$ cat config.mk
export PLATFORM = ihp-sg13g2
export DESIGN_NAME = timer_prescaler
export DESIGN_NICKNAME = d
export VERILOG_FILES = /design/src/rtl/timer_prescaler_pkg.sv /design/src/rtl/timer_prescaler.sv
export SDC_FILE = /design/constraint.sdc
export NUM_CORES = 1
export LEC_CHECK = 0
export ABC_AREA = 1
export BUFFER_PORTS_ARGS = -buffer_cell sg13g2_buf_4
export CAP_MARGIN = 20
export CORE_AREA = 18 18 81 84
export CTS_CLUSTER_DIAMETER = 50
export DETAILED_ROUTE_END_ITERATION = 8
export DIE_AREA = 0 0 99 102
export SLEW_MARGIN = 25
export SYNTH_ARGS = -nofsm -noshare
export SYNTH_HDL_FRONTEND = slang
export SYNTH_SLANG_ARGS = --single-unit
$ cat constraint.sdc
create_clock -name clk -period 0.85 [get_ports clk]
set_input_delay 0.0425 -clock clk [delete_from_list [all_inputs] [get_ports clk]]
set_output_delay 0.0425 -clock clk [all_outputs]
set_load 0.01 [all_outputs]
$ cat src/rtl/timer_prescaler_pkg.sv
// ---------------------------------------------------------------------------
// timer_prescaler_pkg
// Shared definitions for the timer clock-enable prescaler:
//   - CKS divisor-select encodings (/2, /4, /8, /16)
//   - default width of the prescale counter
//   - the per-edge action enum used by the prescaler's next-state logic
//   - divisorOf(): divide ratio N for a CKS code, used by benches and status
// ---------------------------------------------------------------------------
package timer_prescaler_pkg;

   // Default prescale counter width; 4 bits is the minimum that reaches /16.
   localparam int PSC_W_DEFAULT = 4;

   // Divisor select encodings as seen on the cks input.
   localparam logic [1:0] CKS_DIV2  = 2'b00;
   localparam logic [1:0] CKS_DIV4  = 2'b01;
   localparam logic [1:0] CKS_DIV8  = 2'b10;
   localparam logic [1:0] CKS_DIV16 = 2'b11;

   // What the prescaler does on a given rising edge, highest priority first:
   // an explicit clear, a restart caused by a divisor change, a hold while
   // disabled, or a normal count step.
   typedef enum logic [1:0] {
      PSC_CLEAR   = 2'd0,
      PSC_RESTART = 2'd1,
      PSC_HOLD    = 2'd2,
      PSC_COUNT   = 2'd3
   } pscAction_e;

   // Divide ratio N = 2^(cks + 1) for a divisor select code.
   function automatic int divisorOf(input logic [1:0] cksSel);
      return 2 << cksSel;
   endfunction

endpackage

$ cat src/rtl/timer_prescaler.sv
// ---------------------------------------------------------------------------
// timer_prescaler
// Clock-enable generator feeding the 8-bit timer counter. Divides clk by
// 2, 4, 8 or 16 and emits a registered, single-cycle clk_ena pulse once per
// selected period. Supports enable gating (phase is frozen while disabled),
// a synchronous clear strobe, and glitch-free divisor change (a change of
// cks restarts the period so no pulse is lost or doubled).
//
// Ports:
//   clk      in   system clock, rising edge
//   rst_n    in   asynchronous active-low reset
//   enable   in   1 = count, 0 = hold counter and force clk_ena low
//   cks      in   divisor select (00=/2, 01=/4, 10=/8, 11=/16)
//   psc_clr  in   synchronous clear strobe for the prescale counter
//   clk_ena  out  one-clk-wide enable pulse to the timer counter
//   psc_cnt  out  current prescale counter value (status/debug)
// ---------------------------------------------------------------------------
module timer_prescaler
   import timer_prescaler_pkg::*;
#(
   parameter int PSC_W = PSC_W_DEFAULT
) (
   input  logic             clk,
   input  logic             rst_n,
   input  logic             enable,
   input  logic [1:0]       cks,
   input  logic             psc_clr,
   output logic             clk_ena,
   output logic [PSC_W-1:0] psc_cnt
);

   logic [PSC_W-1:0] pscCnt_q;
   logic [PSC_W-1:0] pscCnt_d;
   logic             clkEna_q;
   logic             clkEna_d;
   logic [1:0]       cks_q;
   logic [1:0]       cks_d;

   logic [PSC_W-1:0] phaseMask;
   logic             phaseTerminal;
   pscAction_e       action;

   // Build a mask covering psc_cnt[k:0] with k = cks_q. The period of the
   // pulse is set by how many low bits must all be ones, so the same free
   // running counter serves every divisor and simply wraps at 2^PSC_W.
   always_comb begin
      phaseMask = '0;
      for (int i = 0; i < PSC_W; i++) begin
         if (i <= int'(cks_q)) begin
            phaseMask[i] = 1'b1;
         end
      end
   end

   // The current edge closes a period when every masked bit is one.
   always_comb begin
      phaseTerminal = ((pscCnt_q & phaseMask) == phaseMask);
   end

   // Decide what this edge does. A clear beats a divisor change, which beats
   // the enable hold; comparing cks against its registered copy is what
   // detects a divisor change.
   always_comb begin
      action = PSC_COUNT;
      if (psc_clr) begin
         action = PSC_CLEAR;
      end else if (cks != cks_q) begin
         action = PSC_RESTART;
      end else if (!enable) begin
         action = PSC_HOLD;
      end
   end

   // Next-state logic. Clear and restart behave identically: the counter
   // starts a fresh period under the newly latched divisor, so the first
   // pulse after a change lands exactly N_new edges later. clk_ena defaults
   // low, which is what guarantees it can never stay high for two cycles:
   // after a pulse the low bits are all zero again.
   always_comb begin
      pscCnt_d = pscCnt_q;
      clkEna_d = 1'b0;
      cks_d    = cks_q;
      case (action)
         PSC_CLEAR, PSC_RESTART: begin
            pscCnt_d = '0;
            cks_d    = cks;
         end
         PSC_HOLD: begin
            pscCnt_d = pscCnt_q;
         end
         PSC_COUNT: begin
            clkEna_d = phaseTerminal;
            pscCnt_d = pscCnt_q + PSC_W'(1);
         end
         default: begin
            pscCnt_d = pscCnt_q;
         end
      endcase
   end

   // State registers. Reset is asynchronous so a pulse in flight is killed
   // immediately, and cks_q returns to the /2 encoding.
   always_ff @(posedge clk or negedge rst_n) begin
      if (!rst_n) begin
         pscCnt_q <= '0;
         clkEna_q <= 1'b0;
         cks_q    <= CKS_DIV2;
      end else begin
         pscCnt_q <= pscCnt_d;
         clkEna_q <= clkEna_d;
         cks_q    <= cks_d;
      end
   end

   assign clk_ena = clkEna_q;
   assign psc_cnt = pscCnt_q;

endmodule

==> metrics.md, run 1 <==
| Metric | Value |
|---|---|
| Routed Antenna Nets | `0` |
| PortBufs | `10` |
| Worst Path Class, Setup | `in -> reg` |
| Fmax | `1275 MHz` |
| Pins Over Slew Limit | `0` |
| Antenna fix cells | `0` |
| Routability congestion estimate from global placement | `0.4772` |
| Final hold vios | `0` |
| Post-synthesis instance area | `573.4 sq um` |
| # clock sinks | `7` |
| Post-synthesis sequential area ratio | `0.5981` |
| Number of CTS-inserted buffers | `3` |
| Remaining DRCs | `0` |
| Hold depth | `3` |
| Syn Area/Cell | `17.37 sq um` |
| Yosys warns | `1` |
| Final nets | `55` |
| Vias in the first global route | `251` |
| Final period demand of the worst path | `0.7843 ns` |
| # Taps | `0` |
| CORE AREA | `4010 sq um` |
| Rel. slew slack | `0.9582` |
| DR vias/cell | `4.500` |
| Reg2reg setup slack | `0.15 ns` |
| Max-fanout violation count | `0` |
| Via count | `216` |
| Worst-Skew Late Latency | `0.15 ns` |
| I/O Pins | `11` |
| Worst Path Max Fanout | `5` |
| Clk buf depth | `2` |
| Min-Delay Path Class | `in -> reg` |
| Post-Syn Instances | `33` |
| Fraction of layout instances using a drive strength above 1 | `0.2917` |
| First-pass GRT wire length | `1.533 mm` |
| Initial Util | `0.1430` |
| TritonCTS clock tree | `done` |
| Hold_sp | `enable` |
| Slack of the critical path | `0.06571 ns` |
| Die Y | `102 um` |
| Static Leak | `0.2052 uW` |
| Worst slack at placement | `0.1481 ns` |
| Clock transition at the registers of the reported paths | `0.05 ns` |
| Starting DRC count in detailed routing | `30` |
| Synth top cells by count | `dfrbpq_1, nand2_1, nor2_1` |
| Setup TNS | `0 ns` |
| Area contributors post-synth | `dfrbpq_1, xnor2_1, nand2_1` |
| Max Cap Viol | `0` |
| Avg WL per Cell | `20.58 um` |
| Area Overhead vs Synth | `36.71%` |
| Peak supply drop | `5097 uV` |
| Reg-to-reg endpoint | `psc_cnt[3]$_DFFE_PN0N_` |
| Status | `finished clean` |
| Grt total ovfl | `0` |
| Clock skew | `0.005753 ns` |
| Yosys top cell area share | `0.5981` |
| Pre-antenna DRT Iters | `3` |
| RSZ-0062 raised after global routing | `no` |
| Die Wd | `99 um` |
| Worst Path Required | `0.88 ns` |
| Reg2reg path depth | `4` |
| Worst hold endpoint | `psc_cnt[0]$_DFFE_PN0N_` |
| Gr usage total | `0.01554` |
| CTS root buf | `buf_2` |
| H-tree depth | `1` |
| WL final | `988 um` |
| Final critical-path share of the clock period | `0.9227` |
| Initial antenna violation count | `0` |
| Cell variety after synth | `10` |
| DIE AREA | `10100 sq um` |
| CP Capture Type | `register` |
| Final HPWL DP | `800.8 um` |
| PwrDens | `818.6 nW/um^2` |
| Synthesized Nets | `39` |
| Crit path from | `cks[0]` |
| Measured slew at the worst slew-check pin | `0.1049 ns` |
| Reg2Reg Launch Point | `psc_cnt[0]$_DFFE_PN0N_` |
| Final setup violation count | `0` |
| Synth Flop Type | `dfrbpq_1` |
| Post-synth top area cell | `dfrbpq_1` |
| Most frequent cell after synthesis | `dfrbpq_1` |
| CP startpoint kind | `input pin` |
| Finished Core Util | `0.1955` |
| FF+latch count, synth | `7` |
| Num rows | `17` |
| WP data arrival | `0.81 ns` |
| Largest net degree at the start of global routing | `8` |
-- stage by stage --
step	instances	hold slack (ns)	cell area [sq um]	power (uW)
final	48	0.08501	783.8	641.7
after CTS	47	0.08624	769.3	643.4
after detailed placement	41	0.1417	704.0	492.7
after global placement	41	0.1413	704.0	492.1
after floorplan	33	0.1254	573.4	471.1
after global routing	48	0.08244	783.8	665.5
-- cell type report --
cell class                      instances  area (sq um)
Clock inverter                          1         5.443
Sequential cell                         7         342.9
Fill cell                             288          3226
Inverter                                2         10.89
Timing Repair Buffer                   13         192.3
Multi-Input combinational cell         22         205.0
Clock buffer                            3         27.22
-- routing by layer --
layer | part of all wire | vias to the layer above | global-route usage | wire length, um
Metal1 | - | 134 | - | -
Metal2 | 0.50 | 82 | 0.03244 | 490
Metal3 | 0.50 | 0 | 0.02973 | 498
Metal4 | 0 | 0 | 0 | 0
Metal5 | 0 | - | 0 | 0
-- logic make-up after synthesis --
group	count (synthesis)	share of synthesized area
AOI/OAI and AO/OA	1	0.01582
xor gates and xnor gates	5	0.1266
DFF	7	0.5981
buffers and inverters	4	0.04430
and+or+nand+nor	16	0.2152
-- cell usage in the layout, fill, tap and decap left out --
cell / n
buf_4: 11
dfrbpq_1: 7
nand2_1: 6
nor2_1: 6
xnor2_1: 4
inv_1: 3
buf_2: 3
nand3_1: 2
nand2b_1: 2
dlygate4sd3_1: 2
a21oi_1: 1
xor2_1: 1
-- sequential cells by signal (all words and copies together), names as in the netlist --
signal	count
cks_q	2
psc_cnt	4
clk_ena	1
-- critical path, cell delays in order --
cell and delay [ns]:
dlygate4sd3_1 0.35, buf_4 0.09, xnor2_1 0.08, nand3_1 0.10
buf_4 0.10, nor2_1 0.05
-- timing repair --
| action | in CTS | in global routing |
|---|---|---|
| endpoints found under the hold margin | 2 | 0 |
| resized for setup | 0 | 0 |
| setup buffers | 0 | 1 |
| endpoints found under the setup margin | 0 | 5 |
| hold buffers | 2 | 0 |
-- how the worst max path moves through the flow --
| stage | endpoint | slack, ns | cells past startpoint |
|---|---|---|---|
| 2_1_floorplan | psc_cnt[3]$_DFFE_PN0N_ | 0.18 | 4 |
| 3_3_place_gp | psc_cnt[3]$_DFFE_PN0N_ | 0.15 | 4 |
| 3_5_place_dp | psc_cnt[3]$_DFFE_PN0N_ | 0.15 | 4 |
| 4_1_cts | psc_cnt[0]$_DFFE_PN0N_ | 0.03 | 5 |
| 5_1_grt | psc_cnt[1]$_DFFE_PN0N_ | 0.03 | 6 |
| 6_report | psc_cnt[3]$_DFFE_PN0N_ | 0.07 | 6 |
-- power breakdown --
part           internal, uW  switching [uW]  total, uW
registers               449            3.73        452
clock network          73.1            72.5        146
logic                  27.3            16.3       43.6
Power figures use the tool's default switching activity.
==> run 2, diff against run 1 <==
--- a/config.mk
+++ b/config.mk
@@ -8,10 +8,13 @@
 export ABC_AREA = 1
 export BUFFER_PORTS_ARGS = -buffer_cell sg13g2_buf_4
 export CAP_MARGIN = 20
+export CELL_PAD_IN_SITES_DETAIL_PLACEMENT = 0
+export CELL_PAD_IN_SITES_GLOBAL_PLACEMENT = 1
 export CORE_AREA = 18 18 81 84
 export CTS_CLUSTER_DIAMETER = 50
 export DETAILED_ROUTE_END_ITERATION = 8
 export DIE_AREA = 0 0 99 102
+export PLACE_DENSITY_LB_ADDON = 0.1
 export SLEW_MARGIN = 25
 export SYNTH_ARGS = -nofsm -noshare
 export SYNTH_HDL_FRONTEND = slang
==> metrics.md, run 2 (synthesis gave the netlist of run 1 again) <==
| Metric | Value |
|---|---|
| Max-fanout violation count | `0` |
| Final period demand of the worst path | `0.7651 ns` |
| Rel. slew slack | `0.9543` |
| Avg WL per Cell | `22.48 um` |
| CP Capture Type | `register` |
| Die Y | `102 um` |
| Part of the power in combinational logic | `0.067` |
| Max Cap Viol | `0` |
| WL final | `1.079 mm` |
| Final hold vios | `0` |
| Fmax | `1307 MHz` |
| Grt total ovfl | `0` |
| Num rows | `17` |
| Clock skew | `0.0003366 ns` |
| Vias in the first global route | `269` |
| Pint | `548.8 uW` |
| Measured slew at the worst slew-check pin | `0.1146 ns` |
| Starting DRC count in detailed routing | `9` |
| Power Total | `646.4 uW` |
| Metal3 Track Usage GR | `0.02750` |
| Area Overhead vs Synth | `36.71%` |
| TritonCTS clock tree | `done` |
| Worst Path Required | `0.88 ns` |
| Most frequent cells in the layout | `buf_4, dfrbpq_1, nand2_1, nor2_1, xnor2_1` |
| Multi-input logic area | `205.0 sq um` |
| Worst slack at placement | `0.1255 ns` |
| Fill count | `297` |
| Setup TNS | `0 ns` |
| H-tree depth | `1` |
| PortBufs | `10` |
| Die Wd | `99 um` |
| Commonest non-fill, non-tap cell in the layout | `buf_4` |
| Static Leak | `0.2036 uW` |
| Hold_ws | `0.09370 ns` |
| Largest net degree at the start of global routing | `8` |
| Worst Path Max Fanout | `5` |
| PwrDens | `824.7 nW/um^2` |
| Number of CTS-inserted buffers | `3` |
| Metal4 GRT Util | `0` |
| I/O Pins | `11` |
| DIE AREA | `10100 sq um` |
| DR vias/cell | `4.875` |
| Via count | `234` |
| Remaining DRCs | `0` |
| P_sw | `97.38 uW` |
| Slack of the critical path | `0.08486 ns` |
| Routability congestion estimate from global placement | `0.4561` |
| Reg area | `342.9 sq um` |
| Fraction of layout instances using a drive strength above 1 | `0.2917` |
| First-pass GRT wire length | `1.656 mm` |
| Final setup violation count | `0` |
| Peak supply drop | `2985 uV` |
| Switching part of the total | `0.1507` |
| CTS root buf | `buf_2` |
| GRT busiest layer | `Metal2` |
| Final critical-path share of the clock period | `0.9002` |
| Pre-antenna DRT Iters | `3` |
| Clk buf depth | `2` |
| Number of gates resized after cts | `0` |
| WP data arrival | `0.80 ns` |
| Initial antenna violation count | `0` |
| RSZ-0062 raised after global routing | `no` |
| Routed Antenna Nets | `0` |
| # clock sinks | `7` |
| Worst-Skew Late Latency | `0.15 ns` |
| Pins Over Slew Limit | `0` |
| Metal2 Use GR | `0.04184` |
| Status | `finished clean` |
| Worst Path Class, Setup | `in -> reg` |
| Clock Power Share | `0.234` |
| # Taps | `0` |
| Gr usage total | `0.01700` |
| Initial Util | `0.1430` |
| Max reg flops | `4` |
| Antenna fix cells | `0` |
| CP startpoint kind | `input pin` |
| Clock transition at the registers of the reported paths | `0.05 ns` |
| Final nets | `55` |
| Min-Delay Path Class | `in -> reg` |
| Sequential group share of total power | `0.699` |
| CORE AREA | `4010 sq um` |
run 2: path summary, 6_finish.rpt:
check	startpoint	to	slack (ns)	cells after the start
setup / recovery	cks[1]	psc_cnt[0]$_DFFE_PN0N_	0.08	6
hold / removal	enable	psc_cnt[0]$_DFFE_PN0N_	0.09	3
setup reg to reg	psc_cnt[0]$_DFFE_PN0N_	psc_cnt[3]$_DFFE_PN0N_	0.13	4
hold reg to reg	psc_cnt[3]$_DFFE_PN0N_	psc_cnt[3]$_DFFE_PN0N_	0.35	2
max in group asynchronous	rst_n	psc_cnt[3]$_DFFE_PN0N_	0.73	1
min in group asynchronous	rst_n	psc_cnt[1]$_DFFE_PN0N_	0.10	1
run 2: layout make-up:
class                   count  share of cell area
inverters                   2             0.01389
clock buffers               3             0.03472
multi-input cells          22              0.2616
repair buffers             13              0.2454
clock inverters             1            0.006944
flip-flops and latches      7              0.4375
run 2: metrics by stage:
stage               utilization  std cells  area, sq um
finish                   0.1955         48        783.8
global route             0.1955         48        783.8
CTS                      0.1919         47        769.3
detailed placement       0.1756         41        704.0
global placement         0.1756         41        704.0
floorplan                     -         33        573.4
run 2: what timing repair did:
action | 4_1_cts | 5_1_grt
hold endpoints to repair | 2 | 0
setup endpoints to repair | 0 | 3
hold buffers | 2 | 0
setup buffers | 0 | 1
run 2: power by group through the flow:
stage	Combinational [uW]	Clock (uW)	Sequential (uW)
6_report	43.3	151	452
5_1_grt	47.7	174	452
4_1_cts	41.2	157	452
3_5_place_dp	35.4	0	458
3_3_place_gp	36.0	0	458
2_1_floorplan	13.2	0	458
run 2: critical path, stage by stage:
cell and delay (ns):
dlygate4sd3_1 0.35, buf_4 0.09, xnor2_1 0.08, nand3_1 0.09
buf_4 0.10, nor2_1 0.05
run 2: layer usage:
| metal | routed length, um | vias up |
|---|---|---|
| Metal1 | - | 134 |
| Metal2 | 524 | 100 |
| Metal3 | 554 | 0 |
| Metal4 | 0 | 0 |
| Metal5 | 0 | - |
==> run 3, diff against run 2 <==
--- a/config.mk
+++ b/config.mk
@@ -11,6 +11,7 @@
 export CELL_PAD_IN_SITES_DETAIL_PLACEMENT = 0
 export CELL_PAD_IN_SITES_GLOBAL_PLACEMENT = 1
 export CORE_AREA = 18 18 81 84
+export CTS_BUF_LIST = sg13g2_buf_4 sg13g2_buf_8
 export CTS_CLUSTER_DIAMETER = 50
 export DETAILED_ROUTE_END_ITERATION = 8
 export DIE_AREA = 0 0 99 102
==> metrics.md, run 3 (synthesis gave the netlist of run 1 again) <==
| Metric | Value |
|---|---|
| CP Capture Type | `register` |
| DIE AREA | `10100 sq um` |
| Wl on Metal2 | `536 um` |
| Cell Chain, Critical Path | `dlygate4sd3_1 -> buf_4 -> xnor2_1 -> nand3_1 -> buf_4 -> nor2_1` |
| Reg2reg path depth | `4` |
| Max Cap Viol | `0` |
| Part of the power in combinational logic | `0.061` |
| Clock transition at the registers of the reported paths | `0.03 ns` |
| Static Leak | `0.2033 uW` |
| Status | `finished clean` |
| Via count | `231` |
| WP data arrival | `0.80 ns` |
| Grt total ovfl | `0` |
| Most frequent cells in the layout | `buf_4, dfrbpq_1, nand2_1, nor2_1, xnor2_1` |
| Routed Antenna Nets | `0` |
| Fmax | `1315 MHz` |
| Hold_ws | `0.08480 ns` |
| Initial antenna violation count | `0` |
| Antenna fix cells | `0` |
| P_sw | `101.9 uW` |
| Finished Cell Area | `800.2 sq um` |
| PwrDens | `889.3 nW/um^2` |
| Commonest non-fill, non-tap cell in the layout | `buf_4` |
| Remaining DRCs | `0` |
| Rel. slew slack | `0.9541` |
| I/O Pins | `11` |
| Cell mode on critical path | `buf_4` |
| Peak supply drop | `11060 uV` |
| Power Total | `711.6 uW` |
| Cells after DPL | `41` |
| Final hold vios | `0` |
| # Taps | `0` |
| Die Wd | `99 um` |
| Avg WL per Cell | `22.54 um` |
| Gr usage total | `0.01742` |
| CORE AREA | `4010 sq um` |
| Measured slew at the worst slew-check pin | `0.1150 ns` |
| # clock sinks | `7` |
| Worst Path Max Fanout | `5` |
| Largest net degree at the start of global routing | `8` |
| CP Depth | `6` |
| Min-Delay Path Class | `in -> reg` |
| Num rows | `17` |
| TritonCTS clock tree | `done` |
| Clock skew | `0.0001365 ns` |
| Final critical-path share of the clock period | `0.8944` |
| CP peak stage delay | `0.35 ns` |
| Routed wl Metal3 | `546 um` |
| Die Y | `102 um` |
| Max reg flops | `4` |
| First-pass GRT wire length | `1.684 mm` |
| Switching part of the total | `0.1432` |
| CP startpoint kind | `input pin` |
| Non-filler instance count after layout | `48` |
| Setup TNS | `0 ns` |
| CTS root buf | `buf_4` |
| Placed instance area | `704.0 sq um` |
| Worst Path Class, Setup | `in -> reg` |
| Number of gates resized after cts | `0` |
| DR vias/cell | `4.813` |
| Clk buf depth | `2` |
| Worst-Skew Late Latency | `0.16 ns` |
| Routability congestion estimate from global placement | `0.4561` |
| Number of CTS-inserted buffers | `3` |
| Final nets | `55` |
| RSZ-0062 raised after global routing | `no` |
| Pre-antenna DRT Iters | `3` |
| Worst Path Buf+Inv | `3` |
| Hold depth | `3` |
| Cell class contributing the biggest share of worst-path delay | `buffers and inverters` |
| Final setup violation count | `0` |
| Pins Over Slew Limit | `0` |
| Area Overhead vs Synth | `39.56%` |
| Initial Util | `0.1430` |
| Max-fanout violation count | `0` |
| Worst Path Required | `0.89 ns` |
| H-tree depth | `1` |
| Fraction of layout instances using a drive strength above 1 | `0.2917` |
| Final period demand of the worst path | `0.7602 ns` |
| Wire length on Metal4 | `0 um` |
| Sequential group share of total power | `0.637` |
| Starting DRC count in detailed routing | `2` |
| PortBufs | `10` |
| Slowest cell on crit path | `dlygate4sd3_1` |
| Vias in the first global route | `270` |
| Clock Power Share | `0.301` |
| WL final | `1.082 mm` |
| Pint | `609.5 uW` |
## run 3: cell types whose count changed in the layout (fill, tap and decap cells not counted)
cell,change
buf_2,-3
buf_4,+3
## run 3: metal layers
layer / track usage / share of wire
Metal3: 0.02824 / 0.50
Metal5: 0 / 0
Metal4: 0 / 0
Metal2: 0.04278 / 0.50
## run 3: worst paths after layout
kind                            slack, ns                   start                      to
worst max-delay path                 0.09                  cks[0]  psc_cnt[0]$_DFFE_PN0N_
worst min-delay path                 0.08                  enable  psc_cnt[0]$_DFFE_PN0N_
worst max register to register       0.13  psc_cnt[0]$_DFFE_PN0N_  psc_cnt[3]$_DFFE_PN0N_
worst min register to register       0.34  psc_cnt[3]$_DFFE_PN0N_  psc_cnt[3]$_DFFE_PN0N_
max in group asynchronous            0.74                   rst_n  psc_cnt[3]$_DFFE_PN0N_
min in group asynchronous            0.09                   rst_n    cks_q[1]$_DFFE_PN0P_
## run 3: cell type report
class,instances,area (sq um)
Clock buffer,3,43.55
Clock inverter,1,5.443
Fill cell,295,3210
Inverter,2,10.89
Multi-Input combinational cell,22,205.0
Sequential cell,7,342.9
Timing Repair Buffer,13,192.3
## run 3: through the flow
step                utilization  worst slack, ns
floorplan                     -           0.1812
global placement         0.1756           0.1215
detailed placement       0.1756           0.1255
CTS                      0.1959          0.01750
global route             0.1995          0.04552
finish                   0.1995          0.08978
## run 3: power groups by stage
stage | Combinational (uW) | Sequential, uW | Clock, uW
finish | 43.5 | 454 | 215
global route | 47.9 | 454 | 240
CTS | 41.4 | 454 | 220
detailed placement | 35.4 | 458 | 0
global placement | 36.0 | 458 | 0
floorplan | 13.2 | 458 | 0
## run 3: worst min-delay path, stage by stage
cell	delay, ns
buf_4	0.06
xnor2_1	0.07
nor2_1	0.04
## run 3: repair_timing
item,in CTS,in global routing
hold buffers,2,0
setup buffers,0,1
setup endpoints to repair,0,5
hold endpoints to repair,2,0
